## src/rtl/e_port_alloc_ctrl_if.sv

```systemverilog
// ---------------------------------------------------------------------------
// e_port_alloc_ctrl_if
// Bundle between the four input buffers (N, S, W, L), the east link credit
// return and the east-port allocator.
//
// Signals
//   <p>_req_i            head flit valid in input buffer <p>
//   <p>_nexthop_addr_i   head flit next-hop code (000 N, 001 S, 010 W, 011 E, 100 L)
//   <p>_tail_i           head flit is the packet tail
//   e_credit_return_i    downstream east buffer freed one slot
//   e_alloc_to_cs_o      crossbar select (winner code, 111 when idle)
//   e_alloc_grant_<p>_o  registered one-hot grant
//   <p>_pop_o            dequeue head flit of buffer <p> this cycle
//   e_flit_valid_o       a flit crosses to east this cycle
//   e_credits_o          current credit count
//   e_credit_err_o       sticky credit overflow flag
//   e_timeout_o          watchdog release pulse
//
// Modports
//   master : buffers / link side (drives requests, sees grants and pops)
//   slave  : allocator side
// ---------------------------------------------------------------------------
interface e_port_alloc_ctrl_if #(
  parameter int CREDIT_W = 3
);
  logic                n_req_i;
  logic                s_req_i;
  logic                w_req_i;
  logic                l_req_i;
  logic [2:0]          n_nexthop_addr_i;
  logic [2:0]          s_nexthop_addr_i;
  logic [2:0]          w_nexthop_addr_i;
  logic [2:0]          l_nexthop_addr_i;
  logic                n_tail_i;
  logic                s_tail_i;
  logic                w_tail_i;
  logic                l_tail_i;
  logic                e_credit_return_i;

  logic [2:0]          e_alloc_to_cs_o;
  logic                e_alloc_grant_n_o;
  logic                e_alloc_grant_s_o;
  logic                e_alloc_grant_w_o;
  logic                e_alloc_grant_l_o;
  logic                n_pop_o;
  logic                s_pop_o;
  logic                w_pop_o;
  logic                l_pop_o;
  logic                e_flit_valid_o;
  logic [CREDIT_W-1:0] e_credits_o;
  logic                e_credit_err_o;
  logic                e_timeout_o;

  modport master (
    output n_req_i, s_req_i, w_req_i, l_req_i,
    output n_nexthop_addr_i, s_nexthop_addr_i, w_nexthop_addr_i, l_nexthop_addr_i,
    output n_tail_i, s_tail_i, w_tail_i, l_tail_i,
    output e_credit_return_i,
    input  e_alloc_to_cs_o,
    input  e_alloc_grant_n_o, e_alloc_grant_s_o, e_alloc_grant_w_o, e_alloc_grant_l_o,
    input  n_pop_o, s_pop_o, w_pop_o, l_pop_o,
    input  e_flit_valid_o, e_credits_o, e_credit_err_o, e_timeout_o
  );

  modport slave (
    input  n_req_i, s_req_i, w_req_i, l_req_i,
    input  n_nexthop_addr_i, s_nexthop_addr_i, w_nexthop_addr_i, l_nexthop_addr_i,
    input  n_tail_i, s_tail_i, w_tail_i, l_tail_i,
    input  e_credit_return_i,
    output e_alloc_to_cs_o,
    output e_alloc_grant_n_o, e_alloc_grant_s_o, e_alloc_grant_w_o, e_alloc_grant_l_o,
    output n_pop_o, s_pop_o, w_pop_o, l_pop_o,
    output e_flit_valid_o, e_credits_o, e_credit_err_o, e_timeout_o
  );
endinterface

```

## src/rtl/e_port_alloc_ctrl.sv

```systemverilog
// ---------------------------------------------------------------------------
// e_port_alloc_ctrl
// Packet-level allocator for the router's east output port. Picks one of the
// N/S/W/L input buffers whose head flit targets east (round-robin between
// packets), holds the grant until the tail flit leaves, drives crossbar
// select and buffer pops, and tracks downstream credits so the east link
// never overflows.
//
// Ports
//   clk    clock
//   reset  synchronous, active-high reset
//   bus    e_port_alloc_ctrl_if.slave (requests, credits, grants, pops)
//
// Parameters
//   MAX_CREDITS     downstream east buffer depth (credit reset value/ceiling)
//   CREDIT_W        credit counter width
//   TIMEOUT_CYCLES  stall limit of the optional watchdog
//
// Build option
//   E_ALLOC_TIMEOUT_EN  adds a bubble watchdog that releases a stuck grant;
//                       without it the grant is held indefinitely and
//                       e_timeout_o is tied low.
//
// State | meaning
// ------+-------------------------------------------------------------
// IDLE  | no grant; arbitrate among eligible requesters this cycle
// BUSY  | grant held; pop flits of the winner while credits allow
// ---------------------------------------------------------------------------
module e_port_alloc_ctrl #(
  parameter int MAX_CREDITS    = 4,
  parameter int CREDIT_W       = 3,
  parameter int TIMEOUT_CYCLES = 16
) (
  input logic                 clk,
  input logic                 reset,
  e_port_alloc_ctrl_if.slave  bus
);

  localparam logic [0:0] ST_IDLE = 1'b0;
  localparam logic [0:0] ST_BUSY = 1'b1;

  localparam logic [2:0] CS_IDLE = 3'b111;
  localparam logic [2:0] NH_EAST = 3'b011;

  localparam logic [CREDIT_W-1:0] CRED_MAX = CREDIT_W'(MAX_CREDITS);
  localparam logic [CREDIT_W-1:0] CRED_ONE = CREDIT_W'(1);

  // Elaboration-time sanity check; the block is pruned for legal values.
  if (MAX_CREDITS < 1 || MAX_CREDITS > (2 ** CREDIT_W) - 1 || TIMEOUT_CYCLES < 1)
  begin : g_param_check
    $error("e_port_alloc_ctrl: CREDIT_W cannot hold MAX_CREDITS or TIMEOUT_CYCLES < 1");
  end

  // Requester index: 0 N, 1 S, 2 W, 3 L (also the round-robin order).
  function automatic logic [2:0] port_code(input logic [1:0] idx);
    logic [2:0] code;
    case (idx)
      2'd0:    code = 3'b000;
      2'd1:    code = 3'b001;
      2'd2:    code = 3'b010;
      default: code = 3'b100;
    endcase
    return code;
  endfunction

  logic [3:0]          req;
  logic [3:0]          tail;
  logic [3:0]          elig;
  logic [2:0]          nexthop [4];

  logic [0:0]          state_q;
  logic [3:0]          grant_q;
  logic [1:0]          win_q;
  logic [1:0]          ptr_q;
  logic [2:0]          cs_q;
  logic [CREDIT_W-1:0] credits_q;
  logic                err_q;

  logic                arb_found;
  logic [1:0]          arb_idx;
  logic [1:0]          cand;
  logic                cur_req;
  logic                cur_tail;
  logic                transfer;
  logic [3:0]          pop_vec;
  logic                credit_ret;
  logic                timeout_fire;

  assign req  = {bus.l_req_i, bus.w_req_i, bus.s_req_i, bus.n_req_i};
  assign tail = {bus.l_tail_i, bus.w_tail_i, bus.s_tail_i, bus.n_tail_i};
  assign nexthop[0] = bus.n_nexthop_addr_i;
  assign nexthop[1] = bus.s_nexthop_addr_i;
  assign nexthop[2] = bus.w_nexthop_addr_i;
  assign nexthop[3] = bus.l_nexthop_addr_i;
  assign credit_ret = bus.e_credit_return_i;

  always_comb begin
    for (int i = 0; i < 4; i++) begin
      elig[i] = req[i] && (nexthop[i] == NH_EAST);
    end
  end

  // First eligible requester scanning cyclically from the pointer.
  always_comb begin
    arb_found = 1'b0;
    arb_idx   = ptr_q;
    cand      = ptr_q;
    for (int k = 0; k < 4; k++) begin
      cand = ptr_q + 2'(k);
      if (!arb_found && elig[cand]) begin
        arb_found = 1'b1;
        arb_idx   = cand;
      end
    end
  end

  assign cur_req  = req[win_q];
  assign cur_tail = tail[win_q];

  // Pops are gated by reset so nothing leaves a buffer in the reset cycle.
  assign transfer = !reset && (state_q == ST_BUSY) && cur_req && (credits_q != '0);
  assign pop_vec  = transfer ? (4'b0001 << win_q) : 4'b0000;

`ifdef E_ALLOC_TIMEOUT_EN
  localparam int STALL_W = $clog2(TIMEOUT_CYCLES + 1);

  logic [STALL_W-1:0] stall_q;
  logic               timeout_q;
  logic               bubble;

  // Only empty-buffer bubbles count; credit stalls are the link's problem.
  assign bubble       = !reset && (state_q == ST_BUSY) && !cur_req;
  assign timeout_fire = bubble && (stall_q == STALL_W'(TIMEOUT_CYCLES - 1));

  always_ff @(posedge clk) begin
    if (reset) begin
      stall_q   <= '0;
      timeout_q <= 1'b0;
    end else begin
      timeout_q <= timeout_fire;
      if (state_q == ST_IDLE || transfer || timeout_fire) begin
        stall_q <= '0;
      end else if (bubble) begin
        stall_q <= stall_q + STALL_W'(1);
      end
    end
  end

  assign bus.e_timeout_o = timeout_q;
`else
  assign timeout_fire    = 1'b0;
  assign bus.e_timeout_o = 1'b0;
`endif

  always_ff @(posedge clk) begin
    if (reset) begin
      state_q <= ST_IDLE;
      grant_q <= 4'b0000;
      win_q   <= 2'd0;
      ptr_q   <= 2'd0;
      cs_q    <= CS_IDLE;
    end else if (state_q == ST_IDLE) begin
      if (arb_found) begin
        state_q <= ST_BUSY;
        grant_q <= 4'b0001 << arb_idx;
        win_q   <= arb_idx;
        cs_q    <= port_code(arb_idx);
      end
    end else begin
      if ((transfer && cur_tail) || timeout_fire) begin
        state_q <= ST_IDLE;
        grant_q <= 4'b0000;
        cs_q    <= CS_IDLE;
        ptr_q   <= win_q + 2'd1;
      end
    end
  end

  // Pop and return together cancel; a return at the ceiling is an overflow.
  always_ff @(posedge clk) begin
    if (reset) begin
      credits_q <= CRED_MAX;
      err_q     <= 1'b0;
    end else if (transfer && !credit_ret) begin
      credits_q <= credits_q - CRED_ONE;
    end else if (!transfer && credit_ret) begin
      if (credits_q == CRED_MAX) begin
        err_q <= 1'b1;
      end else begin
        credits_q <= credits_q + CRED_ONE;
      end
    end
  end

  assign bus.e_alloc_to_cs_o   = cs_q;
  assign bus.e_alloc_grant_n_o = grant_q[0];
  assign bus.e_alloc_grant_s_o = grant_q[1];
  assign bus.e_alloc_grant_w_o = grant_q[2];
  assign bus.e_alloc_grant_l_o = grant_q[3];
  assign bus.n_pop_o           = pop_vec[0];
  assign bus.s_pop_o           = pop_vec[1];
  assign bus.w_pop_o           = pop_vec[2];
  assign bus.l_pop_o           = pop_vec[3];
  assign bus.e_flit_valid_o    = transfer;
  assign bus.e_credits_o       = credits_q;
  assign bus.e_credit_err_o    = err_q;

endmodule

```

## src/flat_wrapper.sv

```systemverilog
// flat-port wrapper written by rule: the top's interface ports become plain ports
module e_port_alloc_ctrl_flat 
#(
  parameter int MAX_CREDITS    = 4,
  parameter int CREDIT_W       = 3,
  parameter int TIMEOUT_CYCLES = 16
)
  (clk, reset, bus_n_req_i, bus_s_req_i, bus_w_req_i, bus_l_req_i, bus_n_nexthop_addr_i, bus_s_nexthop_addr_i, bus_w_nexthop_addr_i, bus_l_nexthop_addr_i, bus_n_tail_i, bus_s_tail_i, bus_w_tail_i, bus_l_tail_i, bus_e_credit_return_i, bus_e_alloc_to_cs_o, bus_e_alloc_grant_n_o, bus_e_alloc_grant_s_o, bus_e_alloc_grant_w_o, bus_e_alloc_grant_l_o, bus_n_pop_o, bus_s_pop_o, bus_w_pop_o, bus_l_pop_o, bus_e_flit_valid_o, bus_e_credits_o, bus_e_credit_err_o, bus_e_timeout_o);
  e_port_alloc_ctrl_if #(.CREDIT_W(CREDIT_W)) bus_i ();
  input logic clk;
  input logic reset;
  input wire logic [$bits(bus_i.n_req_i)-1:0] bus_n_req_i;
  input wire logic [$bits(bus_i.s_req_i)-1:0] bus_s_req_i;
  input wire logic [$bits(bus_i.w_req_i)-1:0] bus_w_req_i;
  input wire logic [$bits(bus_i.l_req_i)-1:0] bus_l_req_i;
  input wire logic [$bits(bus_i.n_nexthop_addr_i)-1:0] bus_n_nexthop_addr_i;
  input wire logic [$bits(bus_i.s_nexthop_addr_i)-1:0] bus_s_nexthop_addr_i;
  input wire logic [$bits(bus_i.w_nexthop_addr_i)-1:0] bus_w_nexthop_addr_i;
  input wire logic [$bits(bus_i.l_nexthop_addr_i)-1:0] bus_l_nexthop_addr_i;
  input wire logic [$bits(bus_i.n_tail_i)-1:0] bus_n_tail_i;
  input wire logic [$bits(bus_i.s_tail_i)-1:0] bus_s_tail_i;
  input wire logic [$bits(bus_i.w_tail_i)-1:0] bus_w_tail_i;
  input wire logic [$bits(bus_i.l_tail_i)-1:0] bus_l_tail_i;
  input wire logic [$bits(bus_i.e_credit_return_i)-1:0] bus_e_credit_return_i;
  output wire logic [$bits(bus_i.e_alloc_to_cs_o)-1:0] bus_e_alloc_to_cs_o;
  output wire logic [$bits(bus_i.e_alloc_grant_n_o)-1:0] bus_e_alloc_grant_n_o;
  output wire logic [$bits(bus_i.e_alloc_grant_s_o)-1:0] bus_e_alloc_grant_s_o;
  output wire logic [$bits(bus_i.e_alloc_grant_w_o)-1:0] bus_e_alloc_grant_w_o;
  output wire logic [$bits(bus_i.e_alloc_grant_l_o)-1:0] bus_e_alloc_grant_l_o;
  output wire logic [$bits(bus_i.n_pop_o)-1:0] bus_n_pop_o;
  output wire logic [$bits(bus_i.s_pop_o)-1:0] bus_s_pop_o;
  output wire logic [$bits(bus_i.w_pop_o)-1:0] bus_w_pop_o;
  output wire logic [$bits(bus_i.l_pop_o)-1:0] bus_l_pop_o;
  output wire logic [$bits(bus_i.e_flit_valid_o)-1:0] bus_e_flit_valid_o;
  output wire logic [$bits(bus_i.e_credits_o)-1:0] bus_e_credits_o;
  output wire logic [$bits(bus_i.e_credit_err_o)-1:0] bus_e_credit_err_o;
  output wire logic [$bits(bus_i.e_timeout_o)-1:0] bus_e_timeout_o;
  assign bus_i.n_req_i = bus_n_req_i;
  assign bus_i.s_req_i = bus_s_req_i;
  assign bus_i.w_req_i = bus_w_req_i;
  assign bus_i.l_req_i = bus_l_req_i;
  assign bus_i.n_nexthop_addr_i = bus_n_nexthop_addr_i;
  assign bus_i.s_nexthop_addr_i = bus_s_nexthop_addr_i;
  assign bus_i.w_nexthop_addr_i = bus_w_nexthop_addr_i;
  assign bus_i.l_nexthop_addr_i = bus_l_nexthop_addr_i;
  assign bus_i.n_tail_i = bus_n_tail_i;
  assign bus_i.s_tail_i = bus_s_tail_i;
  assign bus_i.w_tail_i = bus_w_tail_i;
  assign bus_i.l_tail_i = bus_l_tail_i;
  assign bus_i.e_credit_return_i = bus_e_credit_return_i;
  assign bus_e_alloc_to_cs_o = bus_i.e_alloc_to_cs_o;
  assign bus_e_alloc_grant_n_o = bus_i.e_alloc_grant_n_o;
  assign bus_e_alloc_grant_s_o = bus_i.e_alloc_grant_s_o;
  assign bus_e_alloc_grant_w_o = bus_i.e_alloc_grant_w_o;
  assign bus_e_alloc_grant_l_o = bus_i.e_alloc_grant_l_o;
  assign bus_n_pop_o = bus_i.n_pop_o;
  assign bus_s_pop_o = bus_i.s_pop_o;
  assign bus_w_pop_o = bus_i.w_pop_o;
  assign bus_l_pop_o = bus_i.l_pop_o;
  assign bus_e_flit_valid_o = bus_i.e_flit_valid_o;
  assign bus_e_credits_o = bus_i.e_credits_o;
  assign bus_e_credit_err_o = bus_i.e_credit_err_o;
  assign bus_e_timeout_o = bus_i.e_timeout_o;
  e_port_alloc_ctrl #(.MAX_CREDITS(MAX_CREDITS), .CREDIT_W(CREDIT_W), .TIMEOUT_CYCLES(TIMEOUT_CYCLES)) u_core (.clk(clk), .reset(reset), .bus(bus_i));
endmodule
```

## config.mk

```make
export PLATFORM = ihp-sg13g2
export DESIGN_NAME = e_port_alloc_ctrl_flat
export DESIGN_NICKNAME = d
export VERILOG_FILES = /design/src/rtl/e_port_alloc_ctrl_if.sv /design/src/rtl/e_port_alloc_ctrl.sv /design/src/flat_wrapper.sv
export SDC_FILE = /design/constraint.sdc
export NUM_CORES = 1
export LEC_CHECK = 0
export CORE_UTILIZATION = 45
export CTS_CLUSTER_DIAMETER = 150
export CTS_CLUSTER_SIZE = 6
export DETAILED_ROUTE_END_ITERATION = 10
export DONT_BUFFER_PORTS = 1
export MAX_ROUTING_LAYER = Metal4
export SYNTH_ARGS = -nofsm -noshare
export SYNTH_HDL_FRONTEND = slang
export SYNTH_SLANG_ARGS = --single-unit
```

## constraint.sdc

```tcl
create_clock -name clk -period 1.31 [get_ports clk]
set_clock_uncertainty 0.1 [all_clocks]
set_input_delay 0.131 -clock clk [delete_from_list [all_inputs] [get_ports clk]]
set_output_delay 0.131 -clock clk [all_outputs]
set_load 0.005 [all_outputs]
```

Word level (Yosys, flattened, before mapping)
Cells that the tools add are included.
W data, S select, Z words.
{ "totals": {"output_inout_bits": 17, "register_bits": 16} }
{ "classes": {"add_sub_neg": 6, "n_bitwise": 2, "n_mux": 33, "shift": 2, "magnitude_cmp": 5, "eq_ne": 9, "n_reduce_logical": 28} }
{ "op_table": {"columns": ["operator", "count"], "rows": [
  ["$mux W3", 6],
  ["$mux W4", 4],
  ["$lt A2 B3 Y1 const B", 5],
  ["$logic_and A1 B1 Y1", 13],
  ["$mux W1", 13],
  ["$bmux W1 S2", 6],
  ["$eq A3 B2 Y1 const B", 4],
  ["$pmux W3 S3", 1],
  ["$reduce_and A2 Y1", 4],
  ["$shl A1 B2 Y4 const A", 2],
  ["$logic_not A1 Y1", 6],
  ["$mux W2", 3],
  ["$add A2 B1 Y2 const B", 2],
  ["$add A2 B2 Y2 const B", 2],
  ["$reduce_bool A2 Y1", 2],
  ["$add A3 B1 Y3 const B", 1],
  ["$eq A3 B3 Y1 const B", 1],
  ["$reduce_and A3 Y1", 1],
  ["$reduce_bool A3 Y1", 1],
  ["$sub A3 B1 Y3 const B", 1],
  ["$eq A2 B1 Y1 const B", 1],
  ["$eq A2 B2 Y1 const B", 1],
  ["$logic_not A2 Y1", 1],
  ["$ne A2 B1 Y1 const B", 1],
  ["2 further kinds", 3]
]} }

Longest topological paths before layout
Gate-level depths: netlist (run 1).
{ "depth": {"depth_word": 18, "depth_mapped": 8, "ltp_nobuf": 6} }

Worst setup path after synthesis (run 1)
No wires, ideal clock.
{ "synth_timing": {"kind": "register to register", "startpoint": "reg u_core.win_q[0]", "endpoint": "reg u_core.credits_q[1], in the netlist u_core.bus.e_credits_o[1]", "path_stages_with_launch": 9, "required_time_ns": 1.088, "synth_period_minus_slack_ns": 1.257, "slack_ns": 0.053, "setup_time_ns": 0.122, "arrival_ns": 1.035, "cell_sequence": "dfrbpq_1 buf_16 mux4_1 nand4_1 buf_4 and2_2 mux2_1 xnor2_1 nor2_1"} }
{ "synth_via": {"elab_chain_cells": 8, "word_cells_on_any_way": 11, "cone_classes": "eq/ne: 1; mux: 3; reduce/logical: 7"} }
{ "synth_rtl": {"columns": ["item", "line_no", "source"], "rows": [
  ["start: declaration", "e_port_alloc_ctrl.sv:73", "logic [1:0] win_q;"],
  ["start signal: assignment", "e_port_alloc_ctrl.sv:166", "win_q <= arb_idx;"],
  ["$bmux W1 S2 (*)", "e_port_alloc_ctrl.sv:117", "assign cur_req = req[win_q];"],
  ["$mux W1 (implied by the code) (*)", "e_port_alloc_ctrl.sv:117", null],
  ["$logic_and A1 B1 Y1 (*) (2 in series)", "e_port_alloc_ctrl.sv:121", "assign transfer = !reset && (state_q == ST_BUSY) && cur_req && (credits_q != '0);"],
  ["$logic_not A1 Y1", "e_port_alloc_ctrl.sv:186", "end else if (!transfer && credit_ret) begin"],
  ["$logic_and A1 B1 Y1", "e_port_alloc_ctrl.sv:186", null],
  ["$reduce_bool A2 Y1 (no line)", null, null],
  ["$reduce_and A2 Y1 (no line)", null, null],
  ["end signal: assignment", "e_port_alloc_ctrl.sv:185", "credits_q <= credits_q - CRED_ONE;"],
  ["end signal: assignment", "e_port_alloc_ctrl.sv:190", "credits_q <= credits_q + CRED_ONE;"],
  ["end: declaration", "e_port_alloc_ctrl.sv:76", "logic [CREDIT_W-1:0] credits_q;"]
]} }
Every way passes the cells marked *; elsewhere a longest branch is shown, timed or not. The select of a mux whose other input is x is not followed.
A chain may end at the register's enable or synchronous reset.

Worst setup path after layout (run 1)
{ "layout_timing": {"startpoint": "reg u_core.win_q[0]", "endpoint": "out bus_l_pop_o"} }
{ "layout_via": {"elab_chain_cells": 5, "word_cells_on_any_way": 6, "cone_classes": "shift: 1; mux: 3; reduce/logical: 2"} }
{ "layout_rtl": {"columns": ["item", "line_no", "source"], "rows": [
  ["$bmux W1 S2", "e_port_alloc_ctrl.sv:117", null],
  ["$mux W1 (implied by the code)", "e_port_alloc_ctrl.sv:117", null],
  ["$logic_and A1 B1 Y1 (2 in series)", "e_port_alloc_ctrl.sv:121", null],
  ["$mux W4 (*)", "e_port_alloc_ctrl.sv:122", "assign pop_vec = transfer ? (4'b0001 << win_q) : 4'b0000;"],
  ["end: declaration", "flat_wrapper.sv:33", "output wire logic [$bits(bus_i.l_pop_o)-1:0] bus_l_pop_o;"]
]} }
Marks and branches as above.

==> results.md, run 1 <==
* Yosys top cell area share at 40.0%
* Worst-Skew Late Latency at 0.18 ns
* DRT Pass-1 Iters at 4
* YS warnings at 1
* Post-synthesis xor/xnor area fraction at 2.22%
* Gpl congestion at 0.672
* Die ar. at 10200 um^2
* CTS tree: built
* Routed len/inst at 24.0 um
* GRT Util Overall at 7.96%
* Outcome: finished, final reports clean
* Iter 0 DRT Violations at 98
* Sequential share of the synthesized area at 40.0%
* Max-fanout violation count at 0
* Synth area leader: dfrbpq_1
* Worst Setup Start Kind: flip-flop
* Starting Density at 46.4%
* Total CTS buffers at 5
* Tap cells at 0
* Largest family of logic cells by synthesized area: simple AND/OR/NAND/NOR gates
* Bufs and invs on worst path at 2
* Syn avg cell area at 14.9 um^2
* Clock Path Buffers at 2
* Min cycle time layout at 1.28 ns
* CTS H-Tree Depth at 2
* R2R depth at 7
* Filler cells at 251
* Levels on crit path at 5
* Seq cells post-synth at 16
* Core Region at 4230 um^2
* Cells along the critical path: mux4_1, nand4_1, buf_2, inv_4, and3_1
* Compound-gate portion of the synthesized area at 14.3%
* Cell family with most CP delay: simple AND/OR/NAND/NOR gates
* Final worst path period share at 98.0%
* Number of routed nets with antenna violations at 0
* Synth area leaders: dfrbpq_1, a21oi_1, nand2_1
* Vias in the first global route at 999
* RSZ-0062 raised after global routing: true
* Simple-gate area share of the yosys netlist at 30.9%
* DRC at 0
* PwrDens at 433 nW/um^2
* Final Util at 54.2%
* Max-slew violation count at 0
* Share of post-route cells with drive strength above 1 at 16.7%
* Synth Instances at 132
* CP peak stage delay at 0.22 ns
* Die Y at 101 um
* Max-Cap Viols at 0
* Largest net degree at the start of global routing at 11
* HPWL after detailed placement at 3.22 mm
* Max FO, Critical Path at 4
* Worst endpoint required time at 1.08 ns
* Vias per cell at 5.82
* Setup Crit Path Kind: reg -> out
* CP Data Arrival Time at 1.05 ns
* Via count at 978
* CTS clk-pin slew, worst paths at 0.05 ns
* Clk sink count at 16
* Ports at 40
* Synth unique cells at 32
* Worst hold path class: in -> reg
* CP max-delay cell: mux4_1
* CP Capture Type: output port
* Antenna diodes at 0
* Total gr overflow at 0
* Slew at the pin with the worst max-slew slack at 0.179 ns
* FMAX at 0.779 GHz
* Slew Limit Headroom at 92.8%
* Antenna violations before repair at 0
* Nets@finish at 193
* Final WL at 4.04 mm
* IO Port Bufs at 0
* Leak at 129 nW
* Final Hold Vio Count at 0
* Rows at 17
* Largest vdd supply drop at 0.00297 V
* Die W at 101 um
* Final setup viols at 0
* Setup TNS at 0 ns
* Area Overhead vs Synth at 16.8%
* Syn Std Cell Area at 1960 um^2
* Mux share of post-synthesis cell area at 4.81%
* First-pass GRT wire length at 6.43 mm
* Hold path depth at 3
* Root buffer selected by CTS: buf_2
[worst reg2reg max path, stage by stage, from the launching register on]
cell and delay [ns]:
dfrbpq_2 0.20, mux4_1 0.22, nand4_1 0.14, buf_2 0.12
nand2b_2 0.14, and2_2 0.13, nand2_2 0.04, a21oi_1 0.06
[Yosys cell counts]
| library cell | n |
|---|---|
| dfrbpq_1 | 16 |
| nand2_1 | 14 |
| a21oi_1 | 13 |
| and2_1 | 11 |
| nor2_1 | 10 |
| inv_1 | 9 |
| nand3_1 | 7 |
| a22oi_1 | 6 |
| o21ai_1 | 5 |
| and3_1 | 4 |
| nand4_1 | 4 |
| a21o_1 | 3 |
| nor2b_1 | 3 |
| nor3_1 | 3 |
| buf_1 | 2 |
| buf_4 | 2 |
| mux4_1 | 2 |
| nand2b_1 | 2 |
| nor2b_2 | 2 |
| xnor2_1 | 2 |
| a221oi_1 | 1 |
| and2_2 | 1 |
| and4_1 | 1 |
| buf_16 | 1 |
| mux2_1 | 1 |
| nand2b_2 | 1 |
| or2_1 | 1 |
| or3_1 | 1 |
| or4_1 | 1 |
| tiehi | 1 |
| tielo | 1 |
| xor2_1 | 1 |
[layout make-up]
class,instances,area (um^2),share of cell area [%]
multi-input cells,100,1080,47.1
flip-flops and latches,16,786,34.3
repair buffers,21,201,8.79
tie cells,17,123,5.38
inverters,9,56.2,2.45
clock buffers,5,45.4,1.98
[power breakdown]
| group | switching, mW | total, mW | internal, mW |
|---|---|---|---|
| Combinational | 0.0656 | 0.119 | 0.0533 |
| Sequential | 0.0123 | 0.690 | 0.678 |
| Clock | 0.107 | 0.183 | 0.0755 |
| Total | 0.185 | 0.992 | 0.807 |
[cells in the final DEF, fill, tap and decap left out, types with 5 or more instances in the layout]
master and n:
tiehi 16, dfrbpq_1 15, buf_1 14, a21oi_1 12
nand2_1 10, and2_1 10, buf_2 8, inv_1 7
nor2_1 7, nand3_1 7, a22oi_1 6, o21ai_1 5
[kinds of logic after synthesis]
family / after synthesis
other: 2
buffers and inverters: 14
flip-flops: 16
multiplexers: 3
AO/OA/AOI/OAI: 28
AND/OR/NAND/NOR: 66
XOR/XNOR: 3
[sequential cells by signal, summed over array words and instances, names as in the netlist]
signal	flops
u_core.win_q	2
u_core.state_q	1
u_core.ptr_q	2
u_core.bus.e_credit_err_o	1
u_core.grant_q	4
u_core.bus.e_alloc_to_cs_o	3
u_core.bus.e_credits_o	3
[metrics by stage]
step | power [mW] | instances | instance area [um^2] | worst slack (ns) | hold slack, ns
after floorplan | 0.780 | 147 | 2070 | 0.0529 | 0.146
after global placement | 0.796 | 153 | 2060 | 0.0940 | 0.0926
after detailed placement | 0.798 | 153 | 2060 | 0.0630 | 0.0928
after CTS | 0.987 | 162 | 2160 | 0.00419 | 0.00498
after global routing | 1.04 | 168 | 2290 | -0.0765 | 0.0221
final | 0.992 | 168 | 2290 | 0.0268 | 0.0277
[routing by layer]
| metal | global-route usage, % | wire [um] |
|---|---|---|
| Metal2 | 15.0 | 2240 |
| Metal3 | 8.61 | 1690 |
| Metal4 | 0 | 99 |
| Metal5 | - | 0 |
[worst paths after layout]
path / startpoint / to / slack, ns
setup / recovery: u_core.win_q[0] / bus_l_pop_o / 0.03
hold / removal: reset / u_core.state_q / 0.03
setup reg to reg: u_core.win_q[0] / u_core.grant_q[3] / 0.03
hold reg to reg: u_core.bus.e_credit_err_o / u_core.bus.e_credit_err_o / 0.21
[timing repair]
item	CTS	global route
hold endpoints to repair	11	1
resized for setup	1	20
setup buffers	2	4
setup endpoints to repair	5	15
pin swaps	1	11
hold buffers	2	1
No activity file was read; power rests on OpenSTA's default activity.
==> inputs of run 2 (changes only) <==
--- a/config.mk
+++ b/config.mk
@@ -10,7 +10,6 @@
 export CTS_CLUSTER_SIZE = 6
 export DETAILED_ROUTE_END_ITERATION = 10
 export DONT_BUFFER_PORTS = 1
-export MAX_ROUTING_LAYER = Metal4
 export SYNTH_ARGS = -nofsm -noshare
 export SYNTH_HDL_FRONTEND = slang
 export SYNTH_SLANG_ARGS = --single-unit
==> run 2 against run 1 <==
Critical path depth did not move. Largest power group unchanged. Sequential share of layout area did not move. Clock power barely moved. Clock-buffer cell count did not move. Die area did not move. Non-clock buffer count did not move. Combinational power barely moved. Register-to-register slack barely moved.
==> results.md, run 2 (same netlist as run 1, synthesis figures left out) <==
* Outcome: finished, final reports clean
* Worst r2r dst: u_core.grant_q[3]
* Final worst path period share at 98.6%
* Largest register by flop count: u_core.grant_q
* CTS H-Tree Depth at 2
* Worst-Skew Late Latency at 0.19 ns
* CP Capture Type: output port
* Setup WS pre-CTS at 0.0630 ns
* Cells along the critical path: mux4_1, nand4_1, buf_2, inv_4, and3_1
* Largest vdd supply drop at 0.00295 V
* Clock share of power at 18.6%
* Core Region at 4230 um^2
* CTS tree: built
* Rows at 17
* Filler cells at 251
* Post-Place Cell Area at 2060 um^2
* Starting Density at 46.4%
* Slew at the pin with the worst max-slew slack at 0.183 ns
* CTS clk-pin slew, worst paths at 0.06 ns
* First-pass GRT wire length at 6.42 mm
* Via count at 992
* Total gr overflow at 0
* Bufs and invs on worst path at 2
* Final setup viols at 0
* Die ar. at 10200 um^2
* DRT Pass-1 Iters at 4
* FF-to-FF setup slack at 0.03 ns
* Hold path endpoint: u_core.state_q
* Sequential power share at 69.4%
* Ports at 40
* Final Hold Vio Count at 0
* Iter 0 DRT Violations at 78
* Vias per cell at 5.90
* HP Start: reset
* Commonest non-fill, non-tap cell in the layout: tiehi
* FF-to-FF Start: u_core.win_q[0]
* Leak at 129 nW
* Int Pwr at 807 uW
* Setup Crit Path Kind: reg -> out
* Die W at 101 um
* HPWL after detailed placement at 3.22 mm
* Combinational share of power at 12.0%
* FF/Latch Area at 786 um^2
* RSZ-0062 raised after global routing: true
* R2R depth at 7
* Largest net degree at the start of global routing at 11
* Tap cells at 0
* Max FO, Critical Path at 4
* P_sw at 187 uW
* Antenna violations before repair at 0
* Min cycle time layout at 1.29 ns
* Worst hold path class: in -> reg
* Antenna diodes at 0
* Clock Path Buffers at 2
* PwrDens at 434 nW/um^2
* Most frequent cells in the layout: tiehi, dfrbpq_1, buf_1
* Cell family with most CP delay: simple AND/OR/NAND/NOR gates
* Share of post-route cells with drive strength above 1 at 16.7%
* Clk sink count at 16
* FMAX at 0.774 GHz
* IO Port Bufs at 0
* Final WS setup at 0.0185 ns
* Placed insts at 153
* GRT Util Overall at 5.70%
* Area Overhead vs Synth at 16.8%
* Total CTS buffers at 5
* Switching Share at 18.8%
* CP Data Arrival Time at 1.06 ns
* Max-fanout violation count at 0
* Max-Cap Viols at 0
* Slew Limit Headroom at 92.7%
* Final instance area at 2290 um^2
* Worst endpoint required time at 1.08 ns
* Max-slew violation count at 0
* DRC at 0
* Number of routed nets with antenna violations at 0
* Final WL at 4.03 mm
* CP peak stage delay at 0.22 ns
* Nets@finish at 193
* Root buffer selected by CTS: buf_2
* Hold path depth at 3
* Routed len/inst at 24.0 um
* Vias in the first global route at 995
* Max reg flops at 4
* Final Non-Filler Cells at 168
* Worst Setup Start Kind: flip-flop
* CP max-delay cell: mux4_1
* Die Y at 101 um
* Gpl congestion at 0.534
* Area used by multi-input combinational logic at 1080 um^2
* Total power draw at 994 uW
## run 2: how the worst max path moves through the flow
stage / from / cells past startpoint / slack [ns] / to
finish: u_core.win_q[0] / 5 / 0.02 / bus_l_pop_o
global placement: bus_w_nexthop_addr_i[1] / 6 / 0.09 / u_core.grant_q[3]
detailed placement: u_core.win_q[0] / 7 / 0.06 / u_core.bus.e_credits_o[0]
global route: u_core.win_q[0] / 7 / -0.08 / u_core.bus.e_credits_o[2]
CTS: u_core.win_q[0] / 5 / 0.004 / bus_s_pop_o
floorplan: u_core.win_q[0] / 8 / 0.05 / u_core.bus.e_credits_o[1]
## run 2: metal layers
layer / global-route usage, % / vias to the layer above / routed length, um
Metal3: 8.61 / 26 / 1710
Metal4: 0 / 0 / 84
Metal1: - / 526 / -
Metal5: 0 / - / 0
Metal2: 15.1 / 440 / 2240
## run 2: metrics by stage
stage	hold slack [ns]	setup TNS, ns	utilization (%)
after global placement	0.0926	0	48.8
after detailed placement	0.0928	0	48.8
after floorplan	0.146	0	-
final	0.0254	0	54.2
after CTS	0.00498	0	51.0
after global routing	0.0220	-0.477	54.2
## run 2: power by group through the flow
stage | combinational [mW] | clock, mW | sequential [mW]
2_1_floorplan | 0.0824 | 0 | 0.698
3_3_place_gp | 0.0958 | 0 | 0.700
3_5_place_dp | 0.0978 | 0 | 0.700
4_1_cts | 0.106 | 0.191 | 0.691
5_1_grt | 0.134 | 0.209 | 0.693
6_report | 0.119 | 0.185 | 0.690
## run 2: what timing repair did
action,CTS,global route
pin swaps,1,11
endpoints found under the setup margin,5,15
setup buffers,2,4
hold buffers,2,1
resized for setup,1,20
hold endpoints to repair,11,1
## run 2: worst reg2reg max path: stages (launching register included)
cell and delay, ns:
dfrbpq_2 0.21, mux4_1 0.22, nand4_1 0.14, buf_2 0.12
nand2b_2 0.14, and2_2 0.13, nand2_2 0.04, a21oi_1 0.06
## run 2: area by class of cell
cell class              count  share of cell area (%)
inverters                   9                    2.45
multi-input cells         100                    47.1
repair buffers             21                    8.79
tie cells                  17                    5.38
flip-flops and latches     16                    34.3
clock buffers               5                    1.98
==> inputs of run 3 (changes only) <==
--- a/config.mk
+++ b/config.mk
@@ -5,11 +5,14 @@
 export SDC_FILE = /design/constraint.sdc
 export NUM_CORES = 1
 export LEC_CHECK = 0
-export CORE_UTILIZATION = 45
+export CELL_PAD_IN_SITES_DETAIL_PLACEMENT = 2
+export CELL_PAD_IN_SITES_GLOBAL_PLACEMENT = 2
+export CORE_UTILIZATION = 34
 export CTS_CLUSTER_DIAMETER = 150
 export CTS_CLUSTER_SIZE = 6
 export DETAILED_ROUTE_END_ITERATION = 10
 export DONT_BUFFER_PORTS = 1
+export PLACE_DENSITY_LB_ADDON = 0.1
 export SYNTH_ARGS = -nofsm -noshare
 export SYNTH_HDL_FRONTEND = slang
 export SYNTH_SLANG_ARGS = --single-unit
==> run 3 against run 2 <==
Highest routed layer unchanged. Non-clock buffer count fell by 1. Core utilization fell by 12 points. First-iteration DRC count fell by 9.0%. Clock power rose by 44%. Power rose by 8.2%.
==> results.md, run 3 (same netlist as run 1, synthesis figures left out) <==
* Outcome: finished, final reports clean
* First-pass GRT wire length at 7.32 mm
* CP Data Arrival Time at 1.26 ns
* Max-Cap Viols at 0
* Tap cells at 0
* Largest net degree at the start of global routing at 11
* Number of routed nets with antenna violations at 0
* Final Util at 41.9%
* Vias per cell at 5.82
* Starting Density at 36.2%
* Final worst path period share at 99.2%
* Core Region at 5410 um^2
* Worst hold path class: in -> reg
* Worst-Skew Late Latency at 0.19 ns
* IO Port Bufs at 0
* Max FO, Critical Path at 5
* DRC at 0
* Nets@finish at 192
* Die ar. at 12300 um^2
* Largest register by flop count: u_core.grant_q
* Gpl congestion at 0.496
* Routed len/inst at 28.7 um
* Max-fanout violation count at 0
* Rows at 19
* CTS H-Tree Depth at 2
* HPWL after detailed placement at 3.74 mm
* Final setup viols at 0
* Antenna violations before repair at 0
* Final Hold Vio Count at 0
* Share of post-route cells with drive strength above 1 at 16.2%
* FMAX at 0.770 GHz
* Clk sink count at 16
* Post-Place Cell Area at 2070 um^2
* Slew Limit Headroom at 91.9%
* CTS clk-pin slew, worst paths at 0.04 ns
* DRT Pass-1 Iters at 2
* Max-slew violation count at 0
* Min cycle time layout at 1.30 ns
* CTS tree: built
* Total CTS buffers at 5
* Via count at 972
* Setup Crit Path Kind: reg -> reg
* Vias in the first global route at 1063
* Leak at 197 nW
* Total power draw at 1.08 mW
* Slew at the pin with the worst max-slew slack at 0.203 ns
* Die Y at 111 um
* Final instance area at 2270 um^2
* Total gr overflow at 0
* Antenna diodes at 0
* Iter 0 DRT Violations at 71
* Worst Setup Start Kind: flip-flop
* Worst endpoint required time at 1.27 ns
* Ports at 40
* GRT Util Overall at 5.52%
* Most frequent cells in the layout: tiehi, dfrbpq_1, buf_1
* Largest vdd supply drop at 0.00468 V
* Root buffer selected by CTS: buf_4
* RSZ-0062 raised after global routing: true
* Commonest non-fill, non-tap cell in the layout: tiehi
* CP Capture Type: flip-flop
* Area Overhead vs Synth at 15.7%
* Final WL at 4.79 mm
* Die W at 111 um
* Max reg flops at 4
* PwrDens at 474 nW/um^2
* Clock Path Buffers at 2
## run 3: layout make-up
cell class	count	area (um^2)
Fill cell	392	3140
Multi-Input combinational cell	100	1060
Sequential cell	16	786
Timing Repair Buffer	20	174
Tie cell	17	123
Clock buffer	5	72.6
Inverter	9	52.6
## run 3: worst max-delay path, stage by stage, from the launching register on
cell and delay, ns:
dfrbpq_2 0.19, mux4_1 0.21, nand4_1 0.15, buf_2 0.14, nand2b_2 0.15, and2_2 0.14, nand2_2 0.04, a21oi_2 0.05
## run 3: path summary, 6_finish.rpt
check / start / to / slack (ns) / cells past startpoint
worst max-delay path: u_core.win_q[0] / u_core.grant_q[2] / 0.01 / 7
worst min-delay path: reset / u_core.grant_q[0] / 0.008 / 2
worst max register to register: u_core.win_q[0] / u_core.grant_q[2] / 0.01 / 7
worst min register to register: u_core.grant_q[1] / u_core.grant_q[1] / 0.22 / 2
## run 3: repair_timing
action                                  in CTS  in global routing
hold buffers                                 2                  0
endpoints found under the setup margin       8                 17
resized for setup                            0                 15
setup buffers                                1                  4
endpoints found under the hold margin       11                  0
pin swaps                                    1                 12
## run 3: layer usage
metal / GRT usage (%) / routed length (um)
Metal5: 0 / 0
Metal3: 8.66 / 2050
Metal2: 14.1 / 2720
Metal4: 0 / 21
## run 3: per-stage QoR
stage               setup WS (ns)  hold WS (ns)  instances  setup TNS, ns
floorplan                  0.0529         0.146        147              0
global placement           0.0666        0.0902        154              0
detailed placement       -0.00179        0.0921        154       -0.00179
CTS                       0.00469       0.00657        162              0
global route              -0.0878       0.00651        167         -0.776
finish                     0.0109       0.00750        167              0
## run 3: report_power, final
| part | internal (mW) | switching (mW) | total (mW) |
|---|---|---|---|
| clock network | 0.140 | 0.126 | 0.267 |
| logic | 0.0499 | 0.0671 | 0.117 |
| registers | 0.680 | 0.0121 | 0.692 |
| total | 0.870 | 0.206 | 1.08 |
